<file path="src/rtl/bit_permute_pipe.sv">
// rtl/bit_permute_pipe.sv - multi-channel bit-permutation engine with skid-buffered stream output
// Four per-transaction permutation modes, one-cycle latency, full throughput, wrapping transfer counter.
module bit_permute_pipe #(
  parameter int WIDTH    = 8,
  parameter int CHANNELS = 2,
  parameter int GROUP    = 4,
  parameter int COUNT_W  = 16
) (
  input  logic                      clk,
  input  logic                      rst_n,
  input  logic                      in_valid,
  output logic                      in_ready,
  input  logic [CHANNELS*WIDTH-1:0] in_data,
  input  logic [1:0]                in_mode,
  output logic                      out_valid,
  input  logic                      out_ready,
  output logic [CHANNELS*WIDTH-1:0] out_data,
  output logic [1:0]                out_mode,
  output logic [COUNT_W-1:0]        xfer_count,
  input  logic                      clr_count
);

  localparam int DW = CHANNELS * WIDTH;
  localparam int NG = WIDTH / GROUP;

  function automatic logic [WIDTH-1:0] permute_lane(input logic [WIDTH-1:0] x,
                                                    input logic [1:0] mode);
    logic [WIDTH-1:0] y;
    y = x;
    for (int j = 0; j < NG; j++) begin
      for (int i = 0; i < GROUP; i++) begin
        case (mode)
          2'd1:    y[j*GROUP+i] = x[WIDTH-1-(j*GROUP+i)];
          2'd2:    y[j*GROUP+i] = x[(NG-1-j)*GROUP+i];
          2'd3:    y[j*GROUP+i] = x[j*GROUP+GROUP-1-i];
          default: y[j*GROUP+i] = x[j*GROUP+i];
        endcase
      end
    end
    return y;
  endfunction

  logic [DW-1:0] perm_data;
  logic [DW-1:0] skid_data;
  logic [1:0]    skid_mode;
  logic          skid_full;
  logic          main_free;
  logic          in_xfer;
  logic          out_xfer;
  logic          skid_full_nxt;

  always_comb begin
    perm_data = '0;
    for (int k = 0; k < CHANNELS; k++) begin
      perm_data[k*WIDTH +: WIDTH] = permute_lane(in_data[k*WIDTH +: WIDTH], in_mode);
    end
  end

  assign main_free = !out_valid || out_ready;
  assign in_xfer   = in_valid && in_ready;
  assign out_xfer  = out_valid && out_ready;

  // Skid holds a word only when the main register cannot take it this edge.
  always_comb begin
    skid_full_nxt = skid_full;
    if (main_free) begin
      skid_full_nxt = skid_full && in_xfer;
    end else if (in_xfer) begin
      skid_full_nxt = 1'b1;
    end
  end

  always_ff @(posedge clk or negedge rst_n) begin
    if (!rst_n) begin
      out_valid <= 1'b0;
      out_data  <= '0;
      out_mode  <= 2'd0;
      skid_data <= '0;
      skid_mode <= 2'd0;
      skid_full <= 1'b0;
      in_ready  <= 1'b1;
    end else begin
      skid_full <= skid_full_nxt;
      in_ready  <= !skid_full_nxt;
      if (main_free) begin
        if (skid_full) begin
          out_valid <= 1'b1;
          out_data  <= skid_data;
          out_mode  <= skid_mode;
          if (in_xfer) begin
            skid_data <= perm_data;
            skid_mode <= in_mode;
          end
        end else if (in_xfer) begin
          out_valid <= 1'b1;
          out_data  <= perm_data;
          out_mode  <= in_mode;
        end else begin
          out_valid <= 1'b0;
        end
      end else if (in_xfer) begin
        skid_data <= perm_data;
        skid_mode <= in_mode;
      end
    end
  end

  always_ff @(posedge clk or negedge rst_n) begin
    if (!rst_n) begin
      xfer_count <= '0;
    end else if (clr_count) begin
      xfer_count <= '0;
    end else if (out_xfer) begin
      xfer_count <= xfer_count + 1'b1;
    end
  end

endmodule
</file>
<file path="config.mk">
export PLATFORM = ihp-sg13g2
export DESIGN_NAME = bit_permute_pipe
export DESIGN_NICKNAME = d
export VERILOG_FILES = /design/src/rtl/bit_permute_pipe.sv
export SDC_FILE = /design/constraint.sdc
export NUM_CORES = 1
export LEC_CHECK = 0
export ABC_CLOCK_PERIOD_IN_PS = 1500
export BUFFER_PORTS_ARGS = -buffer_cell sg13g2_buf_2
export CAP_MARGIN = 20
export CORE_ASPECT_RATIO = 1.5
export CORE_MARGIN = 20
export CORE_UTILIZATION = 30
export DETAILED_ROUTE_END_ITERATION = 10
export SYNTH_ARGS = -nofsm -noshare
export SYNTH_HDL_FRONTEND = slang
export SYNTH_SLANG_ARGS = --single-unit
export TNS_END_PERCENT = 100
</file>
<file path="constraint.sdc">
create_clock -name clk -period 1.5 [get_ports clk]
set_input_delay 0.375 -clock clk [delete_from_list [all_inputs] [get_ports clk]]
set_output_delay 0.375 -clock clk [all_outputs]
set_load 0.005 [all_outputs]
</file>
==> results of run 1 <==
cells by family after synthesis:
group                     Yosys count  synth area share
AOI/OAI and AO/OA                  43            0.0785
muxes                              34             0.183
buffers and inverters              22            0.0341
and+or+nand+nor                    83             0.139
DFF                                55             0.528
xor gates and xnor gates           13            0.0370
layout make-up:
class	instances	area (µm²)
Timing Repair Buffer	88	777
Inverter	7	38.1
Clock inverter	1	5.44
Sequential cell	55	2690
Clock buffer	9	212
Multi-Input combinational cell	173	2240
Fill cell	1043	10500
layer usage:
layer   vias to the layer above  share of wire  global-route usage  routed length, µm
Metal5                        -              0                   0                  0
Metal3                       14           0.41              0.0655               3900
Metal1                     1110              -                   -                  -
Metal4                        0          0.012                   0                115
Metal2                      911           0.58               0.125               5440
metrics by stage:
step	instances	setup WS, ns
6_report	333	0.334
5_1_grt	333	0.222
3_3_place_gp	323	0.191
3_5_place_dp	323	0.160
2_1_floorplan	250	0.296
4_1_cts	333	0.319
state kept, by name (all words and copies together), names as in the netlist:
| name | count |
|---|---|
| out_data | 16 |
| skid_data | 16 |
| xfer_count | 16 |
| out_mode | 2 |
| skid_mode | 2 |
| in_ready | 1 |
| out_valid | 1 |
| skid_full | 1 |
critical path, stage by stage, from the launching register on:
cell	delay, ns
dfrbpq_1	0.18
buf_1	0.15
nor2_1	0.11
or2_1	0.16
buf_1	0.23
mux2_1	0.21
power by group through the flow:
stage / Combinational (mW) / Clock [mW] / Sequential, mW
after detailed placement: 1.15 / 0 / 2.90
after global routing: 1.27 / 0.849 / 2.92
after global placement: 1.13 / 0 / 2.90
final: 1.13 / 0.785 / 2.88
after CTS: 1.16 / 0.805 / 2.88
after floorplan: 0.687 / 0 / 2.86
synth_stat cells:
cell type,n,area [µm²]
or4_1,2,29.0
or3_1,1,12.7
a21oi_1,38,345
mux4_1,16,610
nor3_1,3,27.2
a21oi_2,2,29.0
xnor2_1,10,145
buf_2,3,27.2
buf_4,3,43.5
buf_1,9,65.3
xor2_1,3,43.5
nand2b_1,1,9.07
o21ai_1,3,27.2
nor2_1,33,240
nand3_1,3,27.2
nor4_1,5,54.4
mux2_1,18,327
inv_1,7,38.1
dfrbpq_1,55,2690
and2_1,19,172
nand2_1,8,58.1
or2_1,1,9.07
nor2b_1,2,18.1
nand4_1,5,54.4
worst min path at each step:
stage	from	to	slack [ns]	cells after the start
4_1_cts	out_data[11]$_DFFE_PN0P_	out_data[11]$_DFFE_PN0P_	0.31	2
2_1_floorplan	out_data[0]$_DFFE_PN0P_	out_data[0]$_DFFE_PN0P_	0.29	2
6_report	out_data[11]$_DFFE_PN0P_	out_data[11]$_DFFE_PN0P_	0.30	2
3_3_place_gp	out_data[7]$_DFFE_PN0P_	out_data[7]$_DFFE_PN0P_	0.29	2
5_1_grt	out_data[9]$_DFFE_PN0P_	out_data[9]$_DFFE_PN0P_	0.32	2
3_5_place_dp	out_data[13]$_DFFE_PN0P_	out_data[13]$_DFFE_PN0P_	0.29	2
placed cells by master, fill, tap and decap left out, drive strengths merged:
cell,Yosys,routed
nand4,5,5
nor3,3,3
nand2,8,8
or3,1,1
xor2,3,3
nor4,5,5
nand2b,1,1
or2,1,1
or4,2,2
a21oi,40,40
dfrbpq,55,55
o21ai,3,3
buf,15,97
inv,7,8
mux2,18,18
nand3,3,3
mux4,16,16
nor2,33,33
xnor2,10,10
and2,19,19
nor2b,2,2
==> run summary, run 1 <==
setup TNS: 0 ns
WHS: 0.303 ns
vias per inst: 6.11
NetSw: 1.06 mW
core area: 16400 µm²
initial antenna violation count: 0
Mean Syn Cell Area: 20.4 µm²
fin util: 0.363
worst-margin pin slew: 0.265 ns
drc violations: 0
clock buffer depth: 2
die area: 29300 µm²
max-fanout violation count: 0
Antenna Nets Post-Route: 0
post-synthesis sequential area ratio: 0.528
HPWL after detailed placement: 7540 µm
count of final setup violators: 0
part of the cycle the worst path needs: 0.777
IO Pins: 59
Mapped Cells: 250
largest net degree at the start of global routing: 9
Synthesized Nets: 273
Clock Power Share: 0.164
Clock Sinks: 55
r2r startpoint: skid_full$_DFF_PN0_
Max Cap Viol: 0
VDD IR max: 7.67 mV
nets@finish: 357
hold-fix buffers at CTS: 0
DIE HEIGHT: 200 µm
status: finished clean
n_taps: 0
critical path required time: 1.55 ns
Overall Global Routing Usage: 0.0458
CTS tree: built
synthesized flop and latch total: 55
RSZ-0062 raised after global routing: false
Comb power frac: 0.236
Placer Congestion: 0.544
DP Area: 5750 µm²
Fin. Hold Viols: 0
Min-Delay Path Class: reg -> reg
crit start category: flop
antenna cells: 0
WS Path Type: reg -> reg
row cnt: 41
DR WL/cell: 28.4 µm
CTS Buf Count: 9
Resized cells post-CTS: 0
r2r endpoint: skid_data[0]$_DFFE_PN0P_
first-pass GRT wire length: 14900 µm
grt ovf: 0
Critical Path AT: 1.22 ns
CTS root buf: buf_8
Slew HR: 0.894
Die Wd: 147 µm
final instance area: 5960 µm²
r2r worst-path depth: 5
vias in the first global route: 2185
sw frac: 0.220
Initial Util: 0.311
Synth Cell Area: 5110 µm²
Reg power frac: 0.600
fmax: 0.858 GHz
CP endpoint: skid_data[0]$_DFFE_PN0P_
Crit. End Element: flop
Max H-tree Level: 3
Yosys warning total: 1
Internal Pwr Total: 3.74 mW
layout cell share with drive strength beyond 1: 0.228
Setup Buffers After CTS: 0
Period minus WS final: 1.17 ns
worst-path fanout max: 8
via count: 2035
total power: 4.80 mW
LEAKAGE: 687 nW
DRT Pass-1 Iters: 4
clock-pin slew on the worst setup and hold paths: 0.03 ns
Final Max Tran Viols: 0
Worst-Skew Late Latency: 0.18 ns
Clock Skews: 0.00387 ns
Yosys cell types: 24
Area Growth Syn to Fin: 16.8%
DRT Wirelength: 9460 µm
reg2reg setup slack: 0.33 ns
Critical Path Start: skid_full$_DFF_PN0_
Port Buf Inserts: 58
Iter 0 DRT Violations: 111
pwr/cell area: 804 nW/µm²
(Power assumes the default switching activity.)
==> inputs of run 2 (changes only) <==
--- a/config.mk
+++ b/config.mk
@@ -5,7 +5,7 @@
 export SDC_FILE = /design/constraint.sdc
 export NUM_CORES = 1
 export LEC_CHECK = 0
-export ABC_CLOCK_PERIOD_IN_PS = 1500
+export ABC_CLOCK_PERIOD_IN_PS = 1210
 export BUFFER_PORTS_ARGS = -buffer_cell sg13g2_buf_2
 export CAP_MARGIN = 20
 export CORE_ASPECT_RATIO = 1.5
==> constraint.sdc (replaced) <==
create_clock -name clk -period 1.21 [get_ports clk]
set_input_delay 0.3025 -clock clk [delete_from_list [all_inputs] [get_ports clk]]
set_output_delay 0.3025 -clock clk [all_outputs]
set_load 0.005 [all_outputs]
==> run 2 against run 1 <==
- first-iteration DRC count is 3.6% lower
- wire length rose by 2.6%
- non-clock buffer count rose by 8
- final area up 2.0%
- worst setup slack worse by 0.24 ns
- global-route usage rose by 0.079 points
- clock power grew 24%
- hold slack is essentially flat
- die area unchanged
- sequential power up 24%
- critical path type unchanged
- critical endpoint is now xfer_count[14]$_DFFE_PN0P_
- largest cell class unchanged
- highest routed layer unchanged
==> run summary, run 2 (synthesis results as in run 1) <==
status: finished clean
Initial Util: 0.311
IO Pins: 59
Non-Filler Instances: 341
drc violations: 0
WHS: 0.303 ns
FF/Latch Area: 2690 µm²
antenna cells: 0
Resized cells post-CTS: 0
Max H-tree Level: 3
Clock Sinks: 55
initial antenna violation count: 0
die area: 29300 µm²
Final Max Tran Viols: 0
clock-pin slew on the worst setup and hold paths: 0.03 ns
Area Growth Syn to Fin: 19.2%
first-pass GRT wire length: 15000 µm
Port Buf Inserts: 58
Crit. End Element: flop
most frequent cells in the layout: buf_2 (62), dfrbpq_1 (55), a21oi_1 (38), nor2_1 (33), buf_1 (27)
DRT Pass-1 Iters: 4
Antenna Nets Post-Route: 0
max-fanout violation count: 0
Slew HR: 0.911
vias in the first global route: 2225
DRT Wirelength: 9710 µm
DR WL/cell: 28.5 µm
nets@finish: 365
Critical Path AT: 1.16 ns
Setup Buffers After CTS: 0
wire length on Metal2: 5670 µm
commonest non-fill, non-tap cell in the layout: buf_2
LEAKAGE: 681 nW
final instance area: 6090 µm²
DP Area: 5870 µm²
largest net degree at the start of global routing: 9
VDD IR max: 6.40 mV
HPWL after detailed placement: 7750 µm
pwr/cell area: 982 nW/µm²
Die Wd: 147 µm
total power: 5.97 mW
wire length on Metal3: 3940 µm
n_taps: 0
area of the multi-input gates: 2240 µm²
CTS root buf: buf_8
WS Path Type: reg -> reg
Max Cap Viol: 0
grt ovf: 0
row cnt: 41
Min-Delay Path Class: reg -> reg
Fin. Hold Viols: 0
vias per inst: 6.08
worst-margin pin slew: 0.222 ns
Placer Congestion: 0.547
CTS tree: built
crit start category: flop
fmax: 0.896 GHz
Iter 0 DRT Violations: 107
Clock Skews: 0.00181 ns
CTS Buf Count: 9
setup TNS: 0 ns
critical path required time: 1.26 ns
hold-fix buffers at CTS: 0
fin util: 0.370
placement-stage worst setup slack: 0.0639 ns
via count: 2072
DIE HEIGHT: 200 µm
Metal4 wire len: 95 µm
count of final setup violators: 0
Overall Global Routing Usage: 0.0466
setup ws final: 0.0940 ns
Period minus WS final: 1.12 ns
Fillers: 1034
clock buffer depth: 2
Largest regs: out_data (16), skid_data (16), xfer_count (16)
RSZ-0062 raised after global routing: false
Inst Count DP: 331
layout cell share with drive strength beyond 1: 0.238
worst-path fanout max: 4
part of the cycle the worst path needs: 0.922
Worst-Skew Late Latency: 0.17 ns
core area: 16400 µm²
==> run 2: power by group <==
| part | internal (mW) | switching, mW |
|---|---|---|
| combinational | 0.757 | 0.670 |
| sequential | 3.35 | 0.225 |
| clock | 0.550 | 0.419 |
| total | 4.66 | 1.31 |
==> run 2: per-layer routing <==
layer | GRT usage | vias to the layer above | share of wire
Metal5 | 0 | - | 0
Metal4 | 0 | 0 | 0.0098
Metal3 | 0.0666 | 19 | 0.41
Metal2 | 0.128 | 923 | 0.58
Metal1 | - | 1130 | -
==> run 2: final cells by class <==
type / instances / share of cell area
flip-flops and latches: 55 / 0.443
clock buffers: 9 / 0.0349
multi-input cells: 173 / 0.368
clock inverters: 1 / 0.000894
repair buffers: 96 / 0.147
inverters: 7 / 0.00656
==> run 2: worst paths after layout <==
| path | endpoint | cells after the start | slack (ns) | start |
|---|---|---|---|---|
| max | xfer_count[14]$_DFFE_PN0P_ | 5 | 0.09 | xfer_count[5]$_DFFE_PN0P_ |
| max reg2reg | xfer_count[14]$_DFFE_PN0P_ | 5 | 0.09 | xfer_count[5]$_DFFE_PN0P_ |
| min reg2reg | out_data[2]$_DFFE_PN0P_ | 2 | 0.30 | out_data[2]$_DFFE_PN0P_ |
| max in group asynchronous | out_data[15]$_DFFE_PN0P_ | 3 | 0.40 | rst_n |
| min | out_data[2]$_DFFE_PN0P_ | 2 | 0.30 | out_data[2]$_DFFE_PN0P_ |
| min in group asynchronous | skid_data[7]$_DFFE_PN0P_ | 1 | 0.34 | rst_n |
==> run 2: worst max-delay path, stage by stage, from the launching register on <==
cell and delay, ns:
dfrbpq_1 0.23, nand4_1 0.21, nor4_1 0.19, buf_1 0.14, nand4_1 0.12, a21oi_1 0.10
==> inputs of run 3 (changes only) <==
--- a/config.mk
+++ b/config.mk
@@ -10,8 +10,10 @@
 export CAP_MARGIN = 20
 export CORE_ASPECT_RATIO = 1.5
 export CORE_MARGIN = 20
-export CORE_UTILIZATION = 30
+export CORE_UTILIZATION = 45
 export DETAILED_ROUTE_END_ITERATION = 10
+export PLACE_DENSITY = 0.68
+export REMOVE_ABC_BUFFERS = 1
 export SYNTH_ARGS = -nofsm -noshare
 export SYNTH_HDL_FRONTEND = slang
 export SYNTH_SLANG_ARGS = --single-unit
==> run 3 against run 2 <==
- critical path depth down 1
- die area down 26%
- core utilization up 19 points
- highest routed layer unchanged
- maximum frequency down 0.15%
- sequential share of layout area up 0.39 points
- non-clock buffer count up 6
- total power down 6.0%
- sequential power about the same
==> run summary, run 3 (synthesis results as in run 1) <==
clock-pin slew on the worst setup and hold paths: 0.05 ns
DP Area: 5870 µm²
Worst-Skew Late Latency: 0.23 ns
commonest non-fill, non-tap cell in the layout: buf_2
worst-path fanout max: 5
Initial Util: 0.474
Min-Delay Path Class: in -> reg
Clock Sinks: 55
Critical Path AT: 1.23 ns
CTS root buf: buf_4
CP cell instances: nand4_1 -> or4_1 -> or3_1 -> a21oi_1
layout cell share with drive strength beyond 1: 0.228
CTS tree: built
DRT Pass-1 Iters: 4
part of the cycle the worst path needs: 0.924
initial antenna violation count: 0
final instance area: 6030 µm²
Die Wd: 127 µm
pwr/cell area: 931 nW/µm²
FF/Latch Area: 2690 µm²
total power: 5.62 mW
critical path's slowest cell: or4_1
critical path required time: 1.32 ns
largest net degree at the start of global routing: 9
status: finished clean
crit start category: flop
Fillers: 562
CTS Buf Count: 9
worst-margin pin slew: 0.239 ns
Placer Congestion: 0.536
die area: 21600 µm²
Overall Global Routing Usage: 0.0581
Max Cap Viol: 0
Internal Pwr Total: 4.39 mW
WS Path Type: reg -> reg
n_taps: 0
Comb power frac: 0.250
NetSw: 1.23 mW
count of final setup violators: 0
nets@finish: 371
Max H-tree Level: 3
fin util: 0.560
Fin. Hold Viols: 0
DIE HEIGHT: 170 µm
drc violations: 0
fmax: 0.895 GHz
vias per inst: 6.06
DR WL/cell: 25.8 µm
Slew HR: 0.905
Crit. End Element: flop
Max stage delay on crit path: 0.32 ns
area of the multi-input gates: 2240 µm²
Clock Power Share: 0.115
Area Growth Syn to Fin: 18.2%
grt ovf: 0
WHS: 0.287 ns
core area: 10800 µm²
clock buffer depth: 2
via count: 2102
Period minus WS final: 1.12 ns
row cnt: 33
Largest regs: out_data (16), skid_data (16), xfer_count (16)
Clock Skews: 0.00366 ns
Reg power frac: 0.635
first-pass GRT wire length: 14000 µm
LEAKAGE: 337 nW
Final Max Tran Viols: 0
max-fanout violation count: 0
DRT Wirelength: 8960 µm
Antenna Nets Post-Route: 0
HPWL after detailed placement: 7100 µm
vias in the first global route: 2204
VDD IR max: 8.13 mV
Port Buf Inserts: 58
IO Pins: 59
Iter 0 DRT Violations: 127
most frequent cells in the layout: buf_2 (63), dfrbpq_1 (55), a21oi_1 (38), buf_1 (34), nor2_1 (33)
sw frac: 0.219
antenna cells: 0
RSZ-0062 raised after global routing: false
[run 3: layout make-up]
type	instances	share of cell area
repair buffers	102	0.154
clock inverters	1	0.000902
flip-flops and latches	55	0.447
clock buffers	9	0.0217
multi-input cells	173	0.371
inverters	7	0.00632
[run 3: path summary, 6_finish.rpt]
check                                     startpoint                          to  slack [ns]  cells after the start
min in group asynchronous                      rst_n     out_data[6]$_DFFE_PN0P_        0.31                      1
max in group asynchronous                      rst_n    skid_data[7]$_DFFE_PN0P_        0.58                      3
hold / removal                              in_valid       out_valid$_DFFE_PN0P_        0.29                      3
setup / recovery           xfer_count[7]$_DFFE_PN0P_  xfer_count[15]$_DFFE_PN0P_        0.09                      4
setup reg to reg           xfer_count[7]$_DFFE_PN0P_  xfer_count[15]$_DFFE_PN0P_        0.09                      4
hold reg to reg              out_data[5]$_DFFE_PN0P_     out_data[5]$_DFFE_PN0P_        0.31                      2
[run 3: critical path, delay by kind of cell, from the launching register on]
kind            cells  cell delay, ns
compound gates      1            0.07
flops               1            0.21
simple gates        3            0.73
[run 3: timing repair]
item | CTS | global route
hold buffers | 0 | 0
endpoints found under the setup margin | 0 | 11
gates resized for setup | 0 | 1
setup buffers | 0 | 1
[run 3: per-layer routing]
layer,track usage,vias up,routed length (µm)
Metal1,-,1142,-
Metal2,0.149,942,4780
Metal3,0.0905,18,4070
Metal4,0,0,111
Metal5,0,-,0
[run 3: power groups by stage]
stage                     sequential, mW  clock, mW  combinational [mW]
final                               3.57      0.646                1.41
after floorplan                     3.57          0               0.760
after detailed placement            3.60          0                1.40
after global routing                3.61      0.726                1.57
after global placement              3.60          0                1.37
after CTS                           3.58      0.668                1.40
[run 3: through the flow]
step	TNS [ns]	setup slack, ns	std cells
final	0	0.0923	347
after global routing	0	0.0315	347
after CTS	0	0.0374	346
after detailed placement	0	0.0648	336
after global placement	0	0.0744	336
after floorplan	-1.57	-0.0871	235
